This run uses the ASAP7 PDK with modified .lib files. The gates' delay, capacitance and power values were changed, so the results differ from those of the original ASAP7. The other PDK files (.lef, .gds, wire RC) are unchanged.

<file path="config.mk">
export PLATFORM = asap7
export DESIGN_NAME = mano_io_unit
export DESIGN_NICKNAME = d
export VERILOG_FILES = /design/src/rtl/mano_io_pkg.sv /design/src/rtl/mano_baud_tick.sv /design/src/rtl/mano_io_unit.sv
export SDC_FILE = /design/constraint.sdc
export NUM_CORES = 1
export LEC_CHECK = 0
export BUFFER_PORTS_ARGS = -buffer_cell BUFx2_ASAP7_75t_R
export CORE_MARGIN = 1.2
export CORE_UTILIZATION = 34
export CORNER = TC
export DETAILED_ROUTE_END_ITERATION = 8
export MAX_ROUTING_LAYER = M5
export PLACE_DENSITY = 0.57
export SLEW_MARGIN = 20
export SYNTH_ARGS = -nofsm -noshare
export SYNTH_HDL_FRONTEND = slang
export SYNTH_SLANG_ARGS = --single-unit
export TC_NLDM_LIB_FILES = /design/modified/asap7sc7p5t_AO_RVT_TT_nldm_211120.lib /design/modified/asap7sc7p5t_INVBUF_RVT_TT_nldm_220122.lib /design/modified/asap7sc7p5t_OA_RVT_TT_nldm_211120.lib /design/modified/asap7sc7p5t_SIMPLE_RVT_TT_nldm_211120.lib /design/modified/asap7sc7p5t_SEQ_RVT_TT_nldm_220123.lib
</file>
<file path="constraint.sdc">
# times in ps, capacitances in fF
create_clock -name CLK -period 670 [get_ports CLK]
set_input_delay 33.5 -clock CLK [delete_from_list [all_inputs] [get_ports CLK]]
set_output_delay 33.5 -clock CLK [all_outputs]
set_load 5 [all_outputs]
</file>
<file path="src/rtl/mano_io_pkg.sv">
// Shared types and constants for the basic-computer serial terminal unit.
package mano_io_pkg;

  localparam int IO_DATA_BITS = 8;
  localparam int BIT_IDX_W    = $clog2(IO_DATA_BITS);

  localparam logic IDLE_LINE = 1'b1;
  localparam logic START_BIT = 1'b0;

  typedef enum logic [1:0] {
    RX_IDLE  = 2'd0,
    RX_START = 2'd1,
    RX_DATA  = 2'd2,
    RX_STOP  = 2'd3
  } rx_state_e;

  typedef enum logic [1:0] {
    TX_IDLE  = 2'd0,
    TX_START = 2'd1,
    TX_DATA  = 2'd2,
    TX_STOP  = 2'd3
  } tx_state_e;

endpackage

</file>
<file path="src/rtl/mano_baud_tick.sv">
// Bit-period counter. tick marks the last cycle of a bit period, half marks
// the cycle just before the midpoint. restart realigns the period to the
// cycle after it is asserted.
module mano_baud_tick #(
  parameter int CLKS_PER_BIT = 16
) (
  input  logic CLK,
  input  logic rst_n,
  input  logic restart,
  output logic tick,
  output logic half
);

  localparam int CNT_W = $clog2(CLKS_PER_BIT);

  logic [CNT_W-1:0] cnt;

  // Free-running modulo-CLKS_PER_BIT counter, zeroed by restart.
  always_ff @(posedge CLK or negedge rst_n) begin
    if (!rst_n) begin
      cnt <= '0;
    end else if (restart || (cnt == CNT_W'(CLKS_PER_BIT - 1))) begin
      cnt <= '0;
    end else begin
      cnt <= cnt + 1'b1;
    end
  end

  assign tick = (cnt == CNT_W'(CLKS_PER_BIT - 1));
  assign half = (cnt == CNT_W'(CLKS_PER_BIT / 2 - 1));

endmodule

</file>
<file path="src/rtl/mano_io_unit.sv">
// Serial terminal interface for the basic computer: INPR/FGI receive path,
// OUTR/FGO transmit path, IEN and the registered interrupt request R.
// Optional macro MANO_IO_OVERRUN_EN adds the sticky overrun output.
module mano_io_unit
  import mano_io_pkg::*;
#(
  parameter int CLKS_PER_BIT = 16,
  parameter int DATA_BITS    = IO_DATA_BITS
) (
  input  logic                 CLK,
  input  logic                 rst_n,
  input  logic                 rx_in,
  output logic                 tx_out,
  input  logic                 inp_ack,
  input  logic                 out_ld,
  input  logic [DATA_BITS-1:0] out_data,
  input  logic                 ien_set,
  input  logic                 ien_clr,
  output logic [DATA_BITS-1:0] inpr,
  output logic                 fgi,
  output logic                 fgo,
  output logic                 ien,
  output logic                 irq
`ifdef MANO_IO_OVERRUN_EN
  ,
  output logic                 overrun
`endif
);

  localparam logic [BIT_IDX_W-1:0] LAST_BIT = BIT_IDX_W'(DATA_BITS - 1);

  logic                 rx_s1, rx_s2;
  logic                 rx_fall;
  rx_state_e            rx_state;
  logic [BIT_IDX_W-1:0] rx_idx;
  logic [DATA_BITS-1:0] rx_shreg;
  logic                 rx_done;
  logic                 rx_restart, rx_tick, rx_half;

  tx_state_e            tx_state;
  logic [BIT_IDX_W-1:0] tx_idx;
  logic [BIT_IDX_W-1:0] tx_idx_nxt;
  logic [DATA_BITS-1:0] outr;
  logic                 tx_load;
  logic                 tx_tick, tx_half_unused;

  // Two-flop synchroniser for the asynchronous serial input.
  always_ff @(posedge CLK or negedge rst_n) begin
    if (!rst_n) begin
      rx_s1 <= IDLE_LINE;
      rx_s2 <= IDLE_LINE;
    end else begin
      rx_s1 <= rx_in;
      rx_s2 <= rx_s1;
    end
  end

  // Falling edge seen one flop early so rx_s2 enters the start bit on the
  // same edge the bit counter restarts; the half tick then lands mid-bit.
  assign rx_fall    = (rx_s2 == IDLE_LINE) && (rx_s1 == START_BIT);
  assign rx_restart = ((rx_state == RX_IDLE) && rx_fall) ||
                      ((rx_state == RX_START) && rx_half && (rx_s2 == START_BIT));

  mano_baud_tick #(.CLKS_PER_BIT(CLKS_PER_BIT)) u_rx_tick (
    .CLK     (CLK),
    .rst_n   (rst_n),
    .restart (rx_restart),
    .tick    (rx_tick),
    .half    (rx_half)
  );

  // Receive FSM: start validation at mid-bit, then one sample per bit period.
  always_ff @(posedge CLK or negedge rst_n) begin
    if (!rst_n) begin
      rx_state <= RX_IDLE;
      rx_idx   <= '0;
      rx_done  <= 1'b0;
    end else begin
      rx_done <= 1'b0;
      case (rx_state)
        RX_IDLE: begin
          if (rx_fall) rx_state <= RX_START;
        end
        RX_START: begin
          if (rx_half) begin
            if (rx_s2 == START_BIT) begin
              rx_state <= RX_DATA;
              rx_idx   <= '0;
            end else begin
              rx_state <= RX_IDLE;
            end
          end
        end
        RX_DATA: begin
          if (rx_tick) begin
            if (rx_idx == LAST_BIT) rx_state <= RX_STOP;
            else                    rx_idx   <= rx_idx + 1'b1;
          end
        end
        RX_STOP: begin
          if (rx_tick) begin
            rx_done  <= (rx_s2 == IDLE_LINE);
            rx_state <= RX_IDLE;
          end
        end
        default: rx_state <= RX_IDLE;
      endcase
    end
  end

  // LSB-first deserialiser; holds its value from the last data bit until the
  // next frame, so rx_done can commit it a cycle after the stop sample.
  always_ff @(posedge CLK) begin
    if ((rx_state == RX_DATA) && rx_tick) rx_shreg <= {rx_s2, rx_shreg[DATA_BITS-1:1]};
  end

  // INPR and FGI: a completing byte takes priority over a same-cycle INP.
  always_ff @(posedge CLK or negedge rst_n) begin
    if (!rst_n) begin
      inpr <= '0;
      fgi  <= 1'b0;
    end else if (rx_done) begin
      inpr <= rx_shreg;
      fgi  <= 1'b1;
    end else if (inp_ack) begin
      fgi  <= 1'b0;
    end
  end

`ifdef MANO_IO_OVERRUN_EN
  // Sticky overrun: a byte landing on an unread INPR.
  always_ff @(posedge CLK or negedge rst_n) begin
    if (!rst_n)              overrun <= 1'b0;
    else if (rx_done && fgi) overrun <= 1'b1;
    else if (inp_ack)        overrun <= 1'b0;
  end
`endif

  // FGO=1 only while idle, so a load during a frame is simply dropped.
  assign tx_load    = out_ld && fgo;
  assign tx_idx_nxt = tx_idx + 1'b1;

  mano_baud_tick #(.CLKS_PER_BIT(CLKS_PER_BIT)) u_tx_tick (
    .CLK     (CLK),
    .rst_n   (rst_n),
    .restart (tx_load),
    .tick    (tx_tick),
    .half    (tx_half_unused)
  );

  // OUTR only changes on an accepted OUT.
  always_ff @(posedge CLK) begin
    if (tx_load) outr <= out_data;
  end

  // Transmit FSM: registered line output, FGO restored at end of stop bit.
  always_ff @(posedge CLK or negedge rst_n) begin
    if (!rst_n) begin
      tx_state <= TX_IDLE;
      tx_idx   <= '0;
      fgo      <= 1'b1;
      tx_out   <= IDLE_LINE;
    end else begin
      case (tx_state)
        TX_IDLE: begin
          if (tx_load) begin
            tx_state <= TX_START;
            fgo      <= 1'b0;
            tx_out   <= START_BIT;
          end
        end
        TX_START: begin
          if (tx_tick) begin
            tx_state <= TX_DATA;
            tx_idx   <= '0;
            tx_out   <= outr[0];
          end
        end
        TX_DATA: begin
          if (tx_tick) begin
            if (tx_idx == LAST_BIT) begin
              tx_state <= TX_STOP;
              tx_out   <= IDLE_LINE;
            end else begin
              tx_idx   <= tx_idx_nxt;
              tx_out   <= outr[tx_idx_nxt];
            end
          end
        end
        TX_STOP: begin
          if (tx_tick) begin
            tx_state <= TX_IDLE;
            fgo      <= 1'b1;
          end
        end
        default: tx_state <= TX_IDLE;
      endcase
    end
  end

  // IEN with clear priority; R is masked by a same-cycle clear so it falls
  // together with IEN when the interrupt cycle is entered.
  always_ff @(posedge CLK or negedge rst_n) begin
    if (!rst_n) begin
      ien <= 1'b0;
      irq <= 1'b0;
    end else begin
      if (ien_clr)      ien <= 1'b0;
      else if (ien_set) ien <= 1'b1;
      irq <= ien && !ien_clr && (fgi || fgo);
    end
  end

endmodule

</file>
<file path="asap7_excerpts/config.mk">
# Excerpt of asap7/config.mk
# A value set with ?= is a default, which the design's own settings replace.
export DONT_USE_CELLS          = *x1p*_ASAP7* *xp*_ASAP7*
export DONT_USE_CELLS          += SDF* ICG*
export PLACE_DENSITY ?= 0.60
export MIN_ROUTING_LAYER       ?= M2
export MIN_CLK_ROUTING_LAYER   ?= M4
export MAX_ROUTING_LAYER       ?= M7
</file>
<file path="asap7_excerpts/tech.lef">
# Excerpt of asap7/lef/asap7_tech_1x_201209.lef
LAYER M2
  TYPE ROUTING ;
  DIRECTION HORIZONTAL ;
  WIDTH 0.018 ;
  PITCH 0.045 0.036 ;
END M2
LAYER M3
  TYPE ROUTING ;
  DIRECTION VERTICAL ;
  PITCH 0.036 ;
  WIDTH 0.018 ;
END M3
LAYER M4
  TYPE ROUTING ;
  DIRECTION HORIZONTAL ;
  PITCH 0.048 ;
  WIDTH 0.024 ;
END M4
LAYER M5
  TYPE ROUTING ;
  DIRECTION VERTICAL ;
  PITCH 0.048 ;
  WIDTH 0.024 ;
END M5
LAYER M6
  TYPE ROUTING ;
  DIRECTION HORIZONTAL ;
  PITCH 0.064 ;
  WIDTH 0.032 ;
END M6
LAYER M7
  TYPE ROUTING ;
  DIRECTION VERTICAL ;
  PITCH 0.064 ;
  WIDTH 0.032 ;
  TYPE ROUTING ;
  DIRECTION VERTICAL ;
END M7
# Excerpt of asap7/lef/asap7sc7p5t_28_R_1x_220121a.lef
SITE asap7sc7p5t
  CLASS CORE ;
  SIZE 0.054 BY 0.270 ;
END asap7sc7p5t
</file>
<file path="asap7_excerpts/setRC.tcl">
# Excerpt of asap7/setRC.tcl
# Resistance in kohm and capacitance in fF, per um of wire. Final timing uses extracted values instead.
set_layer_rc -layer M2 -resistance 4.62311E-02 -capacitance 1.84542E-01
set_layer_rc -layer M3 -resistance 3.63251E-02 -capacitance 1.53955E-01
set_layer_rc -layer M4 -resistance 2.03083E-02 -capacitance 1.89434E-01
set_layer_rc -layer M5 -resistance 1.93005E-02 -capacitance 1.71593E-01
set_layer_rc -layer M6 -resistance 1.18619E-02 -capacitance 1.76146E-01
set_layer_rc -layer M7 -resistance 1.25311E-02 -capacitance 1.47030E-01
set_wire_rc -signal -resistance 3.23151E-02 -capacitance 1.73323E-01
set_wire_rc -clock -resistance 5.13971E-02 -capacitance 1.44549E-01
</file>
<file path="asap7_excerpts/modified/cells.lib">
/* Modified .lib (not the original ASAP7 values) */
/* Excerpt of the modified library that the flow read. It holds, for a selection of cell families,
   the type with the most total area after synthesis of run 1. It also covers part of the worst
   setup path after synthesis of run 1. Delay tables are given for some arcs of that path, cut to
   the rows and columns near its slews and loads. The other tables are samples, cut to their first
   index points. Units and nominal conditions, the same in each file, are given once. Other cells,
   attributes and tables are omitted. */
/* /design/modified/asap7sc7p5t_AO_RVT_TT_nldm_211120.lib (modified) */
library (asap7sc7p5t_AO_RVT_TT_nldm_211120) {
  delay_model : table_lookup;
  capacitive_load_unit (1,ff);
  leakage_power_unit : "1pW";
  time_unit : "1ps";
  voltage_unit : "1V";
  nom_voltage : 0.7;
  lu_table_template (delay_template_7x7_x1) {
    variable_1 : input_net_transition;
    variable_2 : total_output_net_capacitance;
  }
  cell (AO21x1_ASAP7_75t_R) {
    area : 0.08748;
    leakage_power () {
      value : 53.3865;
    }
    pin (Y) {
      direction : output;
      function : "(A1 * A2) + (B)";
      max_capacitance : 46.08;
    }
    pin (A1) {
      direction : input;
      capacitance : 0.44482;
    }
    pin (A2) {
      direction : input;
      capacitance : 0.456016;
    }
    pin (B) {
      direction : input;
      capacitance : 0.45659;
    }
  }
  cell (AOI21x1_ASAP7_75t_R) {
    area : 0.11664;
    pin (Y) {
      direction : output;
      function : "(!A1 * !B) + (!A2 * !B)";
      max_capacitance : 23.04;
      timing () {
        related_pin : "A2";
        timing_sense : negative_unate;
        timing_type : combinational;
        cell_rise (delay_template_7x7_x1) {
          index_1 ("10, 20");
          index_2 ("0.36, 0.72");
          values ( \
            "10.3071, 11.7409", \
            "12.5938, 14.2575" \
          );
        }
      }
    }
    pin (A1) {
      direction : input;
      capacitance : 0.890016;
    }
    pin (A2) {
      direction : input;
      capacitance : 0.770631;
    }
    pin (B) {
      direction : input;
      capacitance : 0.907496;
    }
  }
}
/* /design/modified/asap7sc7p5t_INVBUF_RVT_TT_nldm_220122.lib (modified) */
library (asap7sc7p5t_INVBUF_RVT_TT_nldm_211120) {
  lu_table_template (delay_template_7x7_x1) {
    variable_1 : input_net_transition;
    variable_2 : total_output_net_capacitance;
  }
  power_lut_template (power_template_7x7_x1) {
    variable_1 : input_transition_time;
    variable_2 : total_output_net_capacitance;
  }
  cell (BUFx2_ASAP7_75t_R) {
    area : 0.0729;
    leakage_power () {
      value : 65.4845;
    }
    pin (Y) {
      direction : output;
      function : "A";
      max_capacitance : 92.16;
      internal_power () {
        related_pin : "A";
        rise_power (power_template_7x7_x1) {
          index_1 ("5, 10, 20");
          index_2 ("1.44, 2.88, 5.76");
          values ( \
            "0.212027, 0.222167, 0.231323", \
            "0.207581, 0.216878, 0.227247", \
            "0.198324, 0.20426, 0.210917" \
          );
        }
      }
    }
    pin (A) {
      direction : input;
      capacitance : 0.368653;
    }
  }
  cell (BUFx6f_ASAP7_75t_R) {
    area : 0.1458;
    pin (Y) {
      direction : output;
      function : "A";
      max_capacitance : 184.32;
      timing () {
        related_pin : "A";
        timing_sense : positive_unate;
        timing_type : combinational;
        cell_fall (delay_template_7x7_x1) {
          index_1 ("10, 20");
          index_2 ("2.88, 5.76, 11.52");
          values ( \
            "12.5569, 14.1547, 16.8296", \
            "15.0949, 16.67, 19.3452" \
          );
        }
      }
    }
    pin (A) {
      direction : input;
      capacitance : 0.82998;
    }
  }
  cell (INVx1_ASAP7_75t_R) {
    area : 0.04374;
    leakage_power () {
      value : 26.091;
    }
    pin (Y) {
      direction : output;
      function : "!A";
      max_capacitance : 46.08;
      timing () {
        related_pin : "A";
        timing_sense : negative_unate;
        timing_type : combinational;
        cell_rise (delay_template_7x7_x1) {
          index_1 ("5, 10, 20");
          index_2 ("0.72, 1.44");
          values ( \
            "6.63086, 9.4476", \
            "8.35139, 11.1513", \
            "11.1295, 14.6579" \
          );
        }
      }
    }
    pin (A) {
      direction : input;
      capacitance : 0.477345;
    }
  }
}
/* /design/modified/asap7sc7p5t_OA_RVT_TT_nldm_211120.lib (modified) */
library (asap7sc7p5t_OA_RVT_TT_nldm_211120) {
  lu_table_template (delay_template_7x7_x1) {
    variable_1 : input_net_transition;
    variable_2 : total_output_net_capacitance;
  }
  power_lut_template (power_template_7x7_x1) {
    variable_1 : input_transition_time;
    variable_2 : total_output_net_capacitance;
  }
  cell (OA21x2_ASAP7_75t_R) {
    area : 0.10206;
    leakage_power () {
      value : 138.701;
    }
    pin (Y) {
      direction : output;
      function : "(A1 * B) + (A2 * B)";
      max_capacitance : 92.16;
      timing () {
        related_pin : "A1";
        timing_sense : positive_unate;
        timing_type : combinational;
        cell_rise (delay_template_7x7_x1) {
          index_1 ("5, 10, 20");
          index_2 ("1.44, 2.88");
          values ( \
            "17.8797, 21.0058", \
            "19.1689, 22.2929", \
            "21.9749, 25.0515" \
          );
        }
      }
      internal_power () {
        related_pin : "B";
        when : "(!A1 * A2)";
        rise_power (power_template_7x7_x1) {
          index_1 ("5, 10, 20");
          index_2 ("1.44, 2.88");
          values ( \
            "0.161334, 0.16913", \
            "0.157895, 0.165456", \
            "0.154008, 0.157508" \
          );
        }
      }
    }
    pin (A1) {
      direction : input;
      capacitance : 0.382732;
    }
    pin (A2) {
      direction : input;
      capacitance : 0.403575;
    }
    pin (B) {
      direction : input;
      capacitance : 0.395131;
    }
  }
}
/* /design/modified/asap7sc7p5t_SIMPLE_RVT_TT_nldm_211120.lib (modified) */
library (asap7sc7p5t_SIMPLE_RVT_TT_nldm_211120) {
  lu_table_template (delay_template_7x7_x1) {
    variable_1 : input_net_transition;
    variable_2 : total_output_net_capacitance;
  }
  cell (AND2x2_ASAP7_75t_R) {
    area : 0.08748;
    leakage_power () {
      value : 106.348;
    }
    pin (Y) {
      direction : output;
      function : "(A * B)";
      max_capacitance : 92.16;
      timing () {
        related_pin : "A";
        timing_sense : positive_unate;
        timing_type : combinational;
        cell_rise (delay_template_7x7_x1) {
          index_1 ("5, 10");
          index_2 ("1.44, 2.88, 5.76");
          values ( \
            "21.1913, 25.099, 31.8882", \
            "22.5123, 26.4082, 33.2235" \
          );
        }
      }
    }
    pin (A) {
      direction : input;
      capacitance : 0.454326;
    }
    pin (B) {
      direction : input;
      capacitance : 0.494743;
    }
  }
  cell (NAND2x1_ASAP7_75t_R) {
    area : 0.08748;
    leakage_power () {
      value : 70.2513;
    }
    pin (Y) {
      direction : output;
      function : "(!A) + (!B)";
      max_capacitance : 46.08;
      timing () {
        related_pin : "A";
        timing_sense : negative_unate;
        timing_type : combinational;
        cell_rise (delay_template_7x7_x1) {
          index_1 ("5, 10, 20");
          index_2 ("0.72, 1.44");
          values ( \
            "9.6507, 12.4074", \
            "11.246, 14.0932", \
            "14.6482, 17.4417" \
          );
        }
      }
    }
    pin (A) {
      direction : input;
      capacitance : 1.01989;
    }
    pin (B) {
      direction : input;
      capacitance : 1.02004;
    }
  }
  cell (NOR2x1_ASAP7_75t_R) {
    area : 0.08748;
    leakage_power () {
      value : 56.6233;
    }
    pin (Y) {
      direction : output;
      function : "(!A * !B)";
      max_capacitance : 46.08;
      timing () {
        related_pin : "A";
        timing_sense : negative_unate;
        timing_type : combinational;
        cell_rise (delay_template_7x7_x1) {
          index_1 ("5, 10");
          index_2 ("0.72, 1.44");
          values ( \
            "11.7751, 15.3347", \
            "13.6828, 17.2705" \
          );
        }
      }
    }
    pin (A) {
      direction : input;
      capacitance : 0.89121;
    }
    pin (B) {
      direction : input;
      capacitance : 0.90529;
    }
  }
  cell (OR2x6_ASAP7_75t_R) {
    area : 0.17496;
    pin (Y) {
      direction : output;
      function : "(A) + (B)";
      max_capacitance : 184.32;
      timing () {
        related_pin : "B";
        timing_sense : positive_unate;
        timing_type : combinational;
        cell_fall (delay_template_7x7_x1) {
          index_1 ("20, 40");
          index_2 ("2.88, 5.76, 11.52");
          values ( \
            "29.14, 31.9258, 36.3987", \
            "33.9673, 36.7651, 41.2446" \
          );
        }
      }
    }
    pin (A) {
      direction : input;
      capacitance : 0.732067;
    }
    pin (B) {
      direction : input;
      capacitance : 0.722102;
    }
  }
  cell (OR3x1_ASAP7_75t_R) {
    area : 0.08748;
    leakage_power () {
      value : 67.1748;
    }
    pin (Y) {
      direction : output;
      function : "(A) + (B) + (C)";
      max_capacitance : 46.08;
      timing () {
        related_pin : "C";
        timing_sense : positive_unate;
        timing_type : combinational;
        cell_fall (delay_template_7x7_x1) {
          index_1 ("10, 20, 40");
          index_2 ("0.72, 1.44");
          values ( \
            "28.4925, 32.0174", \
            "30.5392, 34.0592", \
            "34.1534, 37.708" \
          );
        }
      }
    }
    pin (A) {
      direction : input;
      capacitance : 0.425886;
    }
    pin (B) {
      direction : input;
      capacitance : 0.398205;
    }
    pin (C) {
      direction : input;
      capacitance : 0.398411;
    }
  }
  cell (OR3x2_ASAP7_75t_R) {
    area : 0.10206;
    pin (Y) {
      direction : output;
      function : "(A) + (B) + (C)";
      max_capacitance : 92.16;
      timing () {
        related_pin : "A";
        timing_sense : positive_unate;
        timing_type : combinational;
        cell_fall (delay_template_7x7_x1) {
          index_1 ("20, 40, 80");
          index_2 ("1.44, 2.88, 5.76, 11.52");
          values ( \
            "35.6315, 39.6917, 46.1857, 57.0219", \
            "41.6269, 45.6686, 52.1503, 62.9654", \
            "51.4544, 55.6015, 62.2637, 73.2981" \
          );
        }
      }
    }
    pin (A) {
      direction : input;
      capacitance : 0.425851;
    }
    pin (B) {
      direction : input;
      capacitance : 0.396801;
    }
    pin (C) {
      direction : input;
      capacitance : 0.417938;
    }
  }
  cell (TIEHIx1_ASAP7_75t_R) {
    area : 0.04374;
    leakage_power () {
      value : 0.385807;
    }
    pin (H) {
      direction : output;
      function : "1";
    }
  }
  cell (XOR2x2_ASAP7_75t_R) {
    area : 0.16038;
    leakage_power () {
      value : 177.078;
    }
    pin (Y) {
      direction : output;
      function : "(A * !B) + (!A * B)";
      max_capacitance : 92.16;
      timing () {
        related_pin : "A";
        timing_sense : positive_unate;
        timing_type : combinational;
        when : "!B";
        cell_rise (delay_template_7x7_x1) {
          index_1 ("5, 10");
          index_2 ("1.44, 2.88, 5.76");
          values ( \
            "23.2933, 27.2437, 34.0141", \
            "24.5131, 28.4608, 35.2311" \
          );
        }
      }
    }
    pin (A) {
      direction : input;
      capacitance : 0.893212;
    }
    pin (B) {
      direction : input;
      capacitance : 0.94287;
    }
  }
}
/* /design/modified/asap7sc7p5t_SEQ_RVT_TT_nldm_220123.lib (modified) */
library (asap7sc7p5t_SEQ_RVT_TT_nldm_220123) {
  lu_table_template (delay_template_7x7) {
    variable_1 : input_net_transition;
    variable_2 : total_output_net_capacitance;
  }
  power_lut_template (passive_power_template_7x1) {
    variable_1 : input_transition_time;
  }
  cell (DFFASRHQNx1_ASAP7_75t_R) {
    area : 0.37908;
    leakage_power () {
      value : 155.82;
    }
    pin (QN) {
      direction : output;
      function : "IQN";
      max_capacitance : 46.08;
      timing () {
        related_pin : "CLK";
        timing_sense : non_unate;
        timing_type : rising_edge;
        cell_fall (delay_template_7x7) {
          index_1 ("5, 10");
          index_2 ("1.44, 2.88");
          values ( \
            "70.3409, 81.3315", \
            "72.4281, 83.4239" \
          );
        }
      }
    }
    pin (CLK) {
      direction : input;
      capacitance : 0.384206;
      internal_power () {
        when : "(!D * !RESETN * !SETN * !QN)";
        rise_power (passive_power_template_7x1) {
          index_1 ("5, 10");
          values ( \
            "0.224292, 0.221851" \
          );
        }
      }
    }
    pin (D) {
      direction : input;
      capacitance : 0.466194;
    }
    pin (RESETN) {
      direction : input;
      capacitance : 0.614026;
    }
    pin (SETN) {
      direction : input;
      capacitance : 0.895944;
    }
    ff (IQN,IQNN) {
      clear : "!SETN";
      clocked_on : "CLK";
      next_state : "!D";
      preset : "!RESETN";
    }
  }
}
</file>
(results with the modified .lib)
## Word-level counts from Yosys, hierarchy flattened

Cells that the tools add are included.

| operators by class | value |
|---|---|
| bitwise logic cells | 2 |
| reductions and logical operators | 27 |
| equality and inequality tests | 24 |
| $lt $le $gt $ge | 1 |
| multiplexer cells | 39 |
| add/subtract/negate cells | 4 |

Operators by type and width:

| operator | count |
|---|---|
| $ne A2 B2 Y1 const B | 12 |
| $mux W2 | 11 |
| $mux W3 | 7 |
| $pmux W2 S4 | 2 |
| $reduce_and A5 Y1 | 3 |
| $mux W1 | 12 |
| $pmux W3 S2 | 2 |
| $reduce_bool A2 Y1 | 5 |
| $add A4 B1 Y4 const B | 2 |
| $eq A2 B2 Y1 const B | 4 |
| $eq A4 B4 Y1 const B | 2 |
| $logic_and A1 B1 Y1 | 8 |
| $mux W4 | 2 |
| $reduce_and A4 Y1 | 2 |
| $add A3 B1 Y3 const B | 2 |
| $eq A3 B3 Y1 const B | 2 |
| $eq A2 B1 Y1 const B | 2 |
| $eq A4 B3 Y1 const B | 1 |
| $logic_not A2 Y1 | 2 |
| $logic_or A1 B1 Y1 | 4 |
| $lt A3 B4 Y1 const B | 1 |
| $bmux W1 S3 | 1 |
| $pmux W1 S3 | 1 |
| $reduce_and A3 Y1 | 1 |
| 5 further kinds | 6 |

| storage, ports and cells | value |
|---|---|
| register bits | 50 |
| logic and storage cells | 114 |
| input port bits | 15 |
| output and inout port bits | 13 |

## Depth between registers and ports, before layout

Gate-level depths: netlist of run 1.

| depth | value |
|---|---|
| word-level depth | 6 |
| depth in mapped cells | 8 |
| depth with buffers taken out | 5 |

## Cells and area by module

A second synthesis of run 1 with hierarchy kept.

| second synthesis, totals | value |
|---|---|
| cells, all modules | 269 |
| area, all modules | 37.266 µm² |

Modules (own cells, without submodules):

| module | sequential area each (µm²) | cells each | area an instance (µm²) | instances |
|---|---|---|---|---|
| mano_io_unit | 14.522 | 227 | 30.691 | 1 |
| mano_baud_tick at u_tx_tick | 1.516 | 21 | 3.310 | 1 |
| mano_baud_tick at u_rx_tick | 1.516 | 21 | 3.266 | 1 |

## Worst setup path before layout of run 1

OpenSTA, ideal clock, no wires.

| path | value |
|---|---|
| kind | flip-flop to flip-flop |
| start | register u_rx_tick.cnt[0] |
| end | register rx_idx[2] |
| buffers on the path | 1 |
| setup time | 29.1 ps |
| clock period less this slack | 272.8 ps |
| required time | 640.9 ps |
| data arrival time | 243.7 ps |
| setup slack | 397.2 ps |
| stages on the path, launching flop included | 7 |
| cells stage by stage | DFFASRHQNx1 > OR3x2 > OR2x6 > OR3x1 > BUFx6f > OR3x1 > AOI21x1 |

| on the way | value |
|---|---|
| word-level cells in the longest chain between the ends | 3 |
| elaborated cells on any way between the ends | 5 |
| classes of those cells | 4 x eq/ne; 1 x reduce/logical |

Ends and longest elaborated chain:

| item | line | RTL |
|---|---|---|
| start: declaration | mano_baud_tick.sv:16 | `logic [CNT_W-1:0] cnt;` |
| start signal: assignment | mano_baud_tick.sv:25 | `cnt <= cnt + 1'b1;` |
| $eq A4 B3 Y1 / $eq A4 B4 Y1 (equally long branches) | mano_baud_tick.sv:30, mano_baud_tick.sv:29 |  |
| $ne A2 B2 Y1 (no line) | -- |  |
| $reduce_and A5 Y1 (no line) (*) | -- |  |
| end signal: assignment | mano_io_unit.sv:97 | `else rx_idx <= rx_idx + 1'b1;` |
| end: declaration | mano_io_unit.sv:35 | `logic [BIT_IDX_W-1:0] rx_idx;` |

Mark *: on every way between the ends. The rest lies on a longest branch, timed or not.
A chain may end at the register's enable or synchronous reset.

## Worst setup path in the final report of run 1

Same ends and word-level chain as after synthesis.

## Cells and area after synthesis of run 1, for the excerpt's cell types

Cells by type:

| cell | count | area (µm²) |
|---|---|---|
| DFFASRHQNx1 | 34 | 12.889 |
| OA21x2 | 24 | 2.449 |
| BUFx2 | 31 | 2.260 |
| NAND2x1 | 23 | 2.012 |
| INVx1 | 37 | 1.618 |
| AO21x1 | 13 | 1.137 |
| NOR2x1 | 10 | 0.875 |
| OR3x1 | 9 | 0.787 |
| AND2x2 | 7 | 0.612 |
| XOR2x2 | 2 | 0.321 |
| BUFx6f | 2 | 0.292 |
| AOI21x1 | 2 | 0.233 |
| OR2x6 | 1 | 0.175 |
| OR3x2 | 1 | 0.102 |
| TIEHIx1 | 1 | 0.044 |
| types not in the excerpt (16) | 56 | 9.244 |
| total | 253 | 35.050 |

## Slew, load and delay along the worst setup path after synthesis of run 1

OpenSTA, ideal clock, no wires.

| launch | value |
|---|---|
| kind | flip-flop to flip-flop |
| clock arrival at the launching flip-flop | 0.0 ps |

Arc by arc:

| cell | arc | transitions | input slew (ps) | load capacitance (fF) | cell delay (ps) |
|---|---|---|---|---|---|
| DFFASRHQNx1 | CLK to QN | rise to fall | 0.0 | 2.52 | 76.5 |
| OR3x2 | A to Y | fall to fall | 43.0 | 3.68 | 48.2 |
| OR2x6 | B to Y | fall to fall | 22.1 | 3.55 | 30.3 |
| OR3x1 | C to Y | fall to fall | 12.4 | 1.24 | 31.5 |
| BUFx6f | A to Y | fall to fall | 15.2 | 9.03 | 17.0 |
| OR3x1 | C to Y | fall to fall | 10.6 | 0.77 | 28.9 |
| AOI21x1 | A2 to Y | fall to rise | 12.7 | 0.47 | 11.4 |

| end of the path | value |
|---|---|
| data arrival time | 243.7 ps |
| required time | 640.9 ps |
| setup slack | 397.2 ps |

(results with the modified .lib)
==> results of run 1 <==
[metal layers]
| layer | vias to the layer above | routed length (um) | GRT usage (%) |
|---|---|---|---|
| M3 | 65 | 233 | 7.58 |
| M4 | 19 | 23 | 1.42 |
| M7 | - | 0 | - |
| M5 | 0 | 13 | 1.29 |
| M6 | 0 | 0 | - |
| M1 | 835 | - | - |
| M2 | 1105 | 219 | 8.86 |
[cell type report]
class | count | share of cell area, %
clock buffer | 7 | 1.38
clock inverter | 1 | 0.224
inverter | 37 | 4.15
multi-input combinational | 130 | 33.6
sequential | 50 | 45.0
tap | 74 | 5.53
tie | 34 | 3.81
timing repair buffer | 34 | 6.35
[kinds of logic after synthesis]
| family | after synthesis |
|---|---|
| buffers and inverters | 72 |
| XOR/XNOR | 4 |
| flip-flops | 50 |
| AO/OA/AOI/OAI | 56 |
| AND/OR/NAND/NOR | 70 |
| other | 1 |
[where the power goes]
| part | leakage, uW | switching, uW | internal [uW] | total, uW |
|---|---|---|---|---|
| logic | 0.0114 | 41.1 | 55.3 | 96.5 |
| registers | 0.00482 | 25.1 | 97.5 | 123 |
| clock network | 0.000306 | 23.7 | 15.1 | 38.7 |
| total | 0.0165 | 89.9 | 168 | 258 |
[final timing paths]
path	depth (start not counted)	slack, ps	endpoint
hold reg to reg	1	53	rx_s2$_DFF_PN1_
setup / recovery	5	341	rx_idx[2]$_DFFE_PN0P_
setup reg to reg	5	341	rx_idx[2]$_DFFE_PN0P_
hold / removal	2	4	ien$_DFFE_PN0P_
min in group asynchronous	3	9	rx_idx[1]$_DFFE_PN0P_
max in group asynchronous	3	590	fgo$_DFFE_PN1P_
[cell usage in the layout, fill, tap and decap left out, types with 3 or more instances in the layout]
master | netlist | routed
AND2x2 | 7 | 7
AND3x1 | 5 | 5
AND4x1 | 4 | 4
AO21x1 | 13 | 13
BUFx2 | 31 | 40
DFFASRHQNx1 | 34 | 34
DFFHQNx1 | 16 | 16
INVx1 | 37 | 37
NAND2x1 | 23 | 23
NOR2x1 | 10 | 10
OA211x2 | 3 | 3
OA21x2 | 24 | 24
OAI21x1 | 8 | 8
OR3x1 | 9 | 9
OR4x1 | 6 | 6
TIEHIx1 | 1 | 34
[flip-flops by register name, summed over array words and instances, names as in the netlist]
| signal | flops |
|---|---|
| fgi | 1 |
| fgo | 1 |
| ien | 1 |
| u_tx_tick.cnt | 4 |
| rx_idx | 3 |
| inpr | 8 |
| outr | 8 |
| rx_shreg | 8 |
| rx_done | 1 |
| tx_state | 2 |
| u_rx_tick.cnt | 4 |
| rx_s2 | 1 |
| tx_out | 1 |
| tx_idx | 3 |
| rx_s1 | 1 |
| rx_state | 2 |
| irq | 1 |
[per-stage QoR]
| stage | util, % | power, uW |
|---|---|---|
| after CTS | 38.5 | 260 |
| after detailed placement | 37.6 | 221 |
| after floorplan | - | 217 |
| after global routing | 38.7 | 269 |
| after global placement | 37.6 | 220 |
| final | 38.7 | 258 |
[worst reg2reg max path, delay by kind of cell, from the launching register on]
family | cells | stage delay, ps
AND/OR/NAND/NOR | 4 | 208
flip-flops | 1 | 90
AO/OA/AOI/OAI | 1 | 12
==> metrics.md, run 1 <==
| Metric | Value |
|---|---|
| Status | complete, no violations |
| Reg clk slew, reported paths | 26 ps |
| Core Area | 101 um2 |
| Unrepaired setup endpoints after global routing | false |
| Post-CTS Setup Bufs | 0 |
| Num CTS Buffers | 5 |
| Worst-Margin Slew | 165 ps |
| Hold_buf cts | 5 |
| Filler cells | between 500 and 600 |
| Most used cell, CP | OR3x1 |
| Share of layout cells above drive strength 1 | 28.3% |
| Top FF cell, synth | DFFASRHQNx1 |
| Placement Setup Slack | 340 ps |
| Register area | 17.6 um2 |
| Worst setup margin | roughly 340 ps |
| TritonCTS clock tree | built |
| DP HPWL | between 300 and 400 um |
| Number of iterations in the first detailed-routing pass | 3 |
| Area of the mapped netlist | approximately 35 um2 |
| Die height | 12.6 um |
| Leading area contributor after synthesis | DFFASRHQNx1 |
| Area grow syn2layout | 11.4% |
| Fmax | between 3000 and 4000 MHz |
| Mapped Cells | 253 |
| Slowest-stage cell, CP | DFFASRHQNx1 |
| Routed length per placed instance | 1.34 um |
| Worst Hold Class | primary input to flip-flop |
| Clock Root Buffer | BUFx2 |
| Slew Limit Fails | 0 |
| Grt total ovfl | 0 |
| Area of placed instances | ~38 um2 |
| Crit path buf inv count | 0 |
| Fin area | around 39 um2 |
| Diode count | 0 |
| Max clock buf depth | 2 |
| Cell row count | 37 |
| GRT Total Usage | 5.09% |
| Cell Chain, Critical Path | OR3x2 -> OR2x6 -> OR3x1 -> OR3x1 -> AOI21x1 |
| Initial Utilization | between 30% and 40% |
| Seq/Total Area, Yosys | 50.1% |
| Htree depth | 2 |
| Full die area | 158 um2 |
| Area share of fa/ha/maj cells after synthesis | 0% |
| Critical Setup Path Class | flip-flop to flip-flop |
| Pin count of the biggest net entering global routing | 35 |
| Die W | 12.6 um |
| Leakage | 0.0165 uW |
| Area of the multi-input gates | 13.1 um2 |
| Synth cell types | 31 |
| Fin. Hold Viols | 0 |
| Area fraction of the dominant cell type after synthesis | 36.8% |
| Port Buffer Count | 27 |
| DR vias | 2024 |
| Max cap viols | 0 |
| Setup violators final | 0 |
| Crit. Startpoint | u_rx_tick.cnt[0]$_DFF_PN0_ |
| Max_slew headroom | about half |
| CP arrival | 346 ps |
| Min Tclk post-route | about 330 ps |
| Via-per-instance ratio | 5.51 |
| Post-cts repair resize count | 0 |
| FFs w/ async S/R, synth | 68.0% |
| Startpoint types | flip-flop |
| Routability congestion estimate | about 0.57 |
| Min-delay src | ien_set |
| Ports | 28 |
| Clk Latency, worst-skew pair | 37 ps |
| Hold_ws | roughly 3.8 ps |
| Synth area leaders | DFFASRHQNx1 37%, DFFHQNx1 13%, OA21x2 7.0%, BUFx2 6.4%, NAND2x1 5.7% |
| Top post-synthesis cells by count | 37 x INVx1, 34 x DFFASRHQNx1, 31 x BUFx2 |
| Tcrit/Tclk final | 49.1% |
| XOR/XNOR share of the synthesized area | 1.87% |
| Clock Sinks | 50 |
| Worst path required time | 687 ps |
| VDD IR-drop max | 1350 uV |
| CP Capture Type | flip-flop |
| Worst Path Max Fanout | 20 |
| Number of synthesized register bits | 50 |
| DRT iter0 DRCs | 35 |
| Final Net Count | 307 |
| First-pass GRT wire length | 841 um |
| Reg-to-reg startpoint | u_rx_tick.cnt[0]$_DFF_PN0_ |
| Compound-Gate Fraction of Synth Area | 17.2% |
| Finished Layout Cells | 367 |
| Post-route ant nets | 0 |
| Final WL | 490 um |
| DR DRC count | 0 |
| Synthesis warning total | 1 |
| Syn Area/Cell | 0.139 um2 |
| Inst Count DP | 352 |
| Most frequent cell after synthesis | INVx1 |
| Simple-gate portion of the synthesized area | between 10% and 20% |
| Largest family of logic cells by synthesized area | simple AND/OR/NAND/NOR gates |
| TNS Setup | 0 ps |
| Vias in the first global route | about 1900 |
| Top delay family on crit path | simple AND/OR/NAND/NOR gates |
| Setup Skew | 4.72 ps |
| CP peak stage delay | 90 ps |
| Pwr dens | 6610 mW/mm2 |
No activity file was read; power rests on OpenSTA's default activity.
==> run 2, diff against run 1 <==
--- a/config.mk
+++ b/config.mk
@@ -11,7 +11,7 @@
 export CORNER = TC
 export DETAILED_ROUTE_END_ITERATION = 8
 export MAX_ROUTING_LAYER = M5
-export PLACE_DENSITY = 0.57
+export PLACE_DENSITY = 0.59
 export SLEW_MARGIN = 20
 export SYNTH_ARGS = -nofsm -noshare
 export SYNTH_HDL_FRONTEND = slang
==> constraint.sdc (replaced) <==
# times in ps, capacitances in fF
create_clock -name CLK -period 290 [get_ports CLK]
set_input_delay 14.5 -clock CLK [delete_from_list [all_inputs] [get_ports CLK]]
set_output_delay 14.5 -clock CLK [all_outputs]
set_load 5 [all_outputs]
(results with the modified .lib)
==> run 2 against run 1 <==
Compared with the run above:
- register-to-register slack got worse by 320 ps
- via count increased by 7.2%
- sequential share of layout area decreased by 3.7 points
- critical path depth increased by 1
- sequential power increased by 120%
- design area increased by 8.9%
- clock power increased to 3.0 times the previous value
- maximum frequency increased by 20%
- clock-buffer cell count unchanged
- first-iteration DRC count increased by 91%
- die area unchanged
- critical endpoint is now rx_shreg[7]$_DFFE_PP_
==> metrics.md, run 2 (synthesis results as in run 1) <==
| Metric | Value |
|---|---|
| Cell Chain, Critical Path | OR3x2 -> OR2x6 -> OR3x1 -> BUFx6f -> NAND2x1 -> OA21x2 |
| WHS Path Cells | 4 (+2) |
| Leakage | 0.0190 uW (+15%) |
| Routability congestion estimate | 0.565 (-0.88%) |
| Slowest-stage cell, CP | DFFASRHQNx1 |
| Max cap viols | 0 (unchanged) |
| Core Area | 101 um2 (unchanged) |
| Slew Limit Fails | 0 (unchanged) |
| Setup Skew | 3.53 ps (-1.19 ps) |
| Htree depth | 2 (unchanged) |
| DR vias | 2170 (+7.2%) |
| First-pass GRT wire length | 957 um (+14%) |
| Reg2reg path depth | 6 (+1) |
| Reg clk slew, reported paths | 29 ps (+2 ps) |
| Worst Path Max Fanout | 16 (-20%) |
| Worst Hold Class | primary input to flip-flop |
| Pwr dens | 15400 mW/mm2 (+130%) |
| Post-CTS Setup Bufs | 0 (unchanged) |
| Pin count of the biggest net entering global routing | 31 (-11%) |
| Clk Latency, worst-skew pair | 37 ps (about the same) |
| DP HPWL | 366 um (+3.6%) |
| Most frequent cells in the layout | 67 x BUFx2, 37 x INVx1, 34 x DFFASRHQNx1, 34 x TIEHIx1, 24 x OA21x2 |
| Filler cells | 539 (+3.1%) |
| Min-delay src | out_ld |
| Cell row count | 37 (unchanged) |
| Largest registers | inpr: 8 flops, outr: 8 flops, rx_shreg: 8 flops |
| Final core utilization | 42.1% (+3.4 points) |
| Critical Setup Path Class | flip-flop to flip-flop |
| Unrepaired setup endpoints after global routing | false |
| Max clock buf depth | 2 (unchanged) |
| Min Tclk post-route | 273 ps (-55.6 ps) |
| Initial Utilization | 34.7% (unchanged) |
| Die height | 12.6 um (unchanged) |
| Startpoint types | flip-flop |
| Area grow syn2layout | 21.2% |
| Fmax | 3660 MHz (+20%) |
| Status | complete, no violations |
| Max_slew headroom | 74.3% (+26 points) |
| VDD IR-drop max | 3770 uV (+180%) |
| Post-route ant nets | 0 (unchanged) |
| Fin. Hold Viols | 0 (unchanged) |
| Ports | 28 (unchanged) |
| Vias in the first global route | 2161 (+13%) |
| Post-cts repair resize count | 0 (unchanged) |
| Final Net Count | 343 (+12%) |
| Routed length per placed instance | 1.34 um (+0.55%) |
| Clock Root Buffer | BUFx2 |
| Crit. Startpoint | u_rx_tick.cnt[1]$_DFF_PN0_ |
| Hold_buf cts | 34 (+29) |
| Final WL | 541 um (+10%) |
| TNS Setup | 0 ps (unchanged) |
| DR DRC count | 0 (unchanged) |
| Full die area | 158 um2 (unchanged) |
| Setup violators final | 0 (unchanged) |
| Tcrit/Tclk final | 94.2% (+45 points) |
| Number of iterations in the first detailed-routing pass | 3 (unchanged) |
| Share of layout cells above drive strength 1 | 36.2% (+7.8 points) |
| Worst path required time | 314 ps (-374 ps) |
| CP peak stage delay | 85 ps (-5 ps) |
| Die W | 12.6 um (unchanged) |
| DRT iter0 DRCs | 67 (+91%) |
| CP Capture Type | flip-flop |
| TritonCTS clock tree | built |
| Clock Sinks | 50 (unchanged) |
| CP arrival | 297 ps (-49 ps) |
| Diode count | 0 (unchanged) |
| Reg-to-reg startpoint | u_rx_tick.cnt[1]$_DFF_PN0_ |
| Worst-Margin Slew | 82.3 ps (-82.9 ps) |
| Via-per-instance ratio | 5.38 (-2.4%) |
| GRT Total Usage | 5.72% (+0.63 points) |
| Grt total ovfl | 0 (unchanged) |
| Most common cell after layout, fill and taps aside | BUFx2 |
| Num CTS Buffers | 5 (unchanged) |
| Port Buffer Count | 27 (unchanged) |
## run 2: worst paths after layout
| path | end | slack [ps] |
|---|---|---|
| max reg2reg | rx_shreg[7]$_DFFE_PP_ | 17 |
| min in group asynchronous | rx_s1$_DFF_PN1_ | 10 |
| max | rx_shreg[7]$_DFFE_PP_ | 17 |
| min | fgo$_DFFE_PN1P_ | 6 |
| min reg2reg | rx_s2$_DFF_PN1_ | 57 |
| max in group asynchronous | u_rx_tick.cnt[3]$_DFF_PN0_ | 239 |
## run 2: final cells by class
class	count	area, um2	area share, %
flip-flops and latches	50	17.6	41.3
multi-input cells	130	13.1	30.9
repair buffers	70	5.69	13.4
well taps	74	2.16	5.08
inverters	37	1.62	3.81
tie cells	34	1.49	3.50
clock buffers	7	0.787	1.85
clock inverters	1	0.0875	0.206
## run 2: metal layers
layer,vias to the layer above,global-route usage [%],wire length [um]
M1,909,-,-
M2,1183,9.74,235
M3,57,9.17,272
M4,21,1.42,20
M5,0,0.986,13
M6,0,-,0
M7,-,-,0
## run 2: per-stage QoR
stage	worst slack, ps	hold slack, ps	cell area, um2	std cells	power [uW]
floorplan	17.2	-17.8	36.5	286	500
global placement	21.4	13.4	39.1	360	536
detailed placement	17.1	13.3	39.1	360	538
CTS	16.5	0.354	42.4	402	661
global route	7.74	2.79	42.5	403	684
finish	16.9	5.60	42.5	403	656
## run 2: worst max-delay path, delay by kind of cell, from the launching register on
family          cells  cell delay, ps
compound gates      1              19
buf+inv             1              22
flops               1              85
simple gates        4             132
## run 2: power breakdown
part	switching, uW	total, uW	internal [uW]
clock network	56.5	116	59.0
registers	44.5	270	225
logic	114	270	157
total	215	656	441
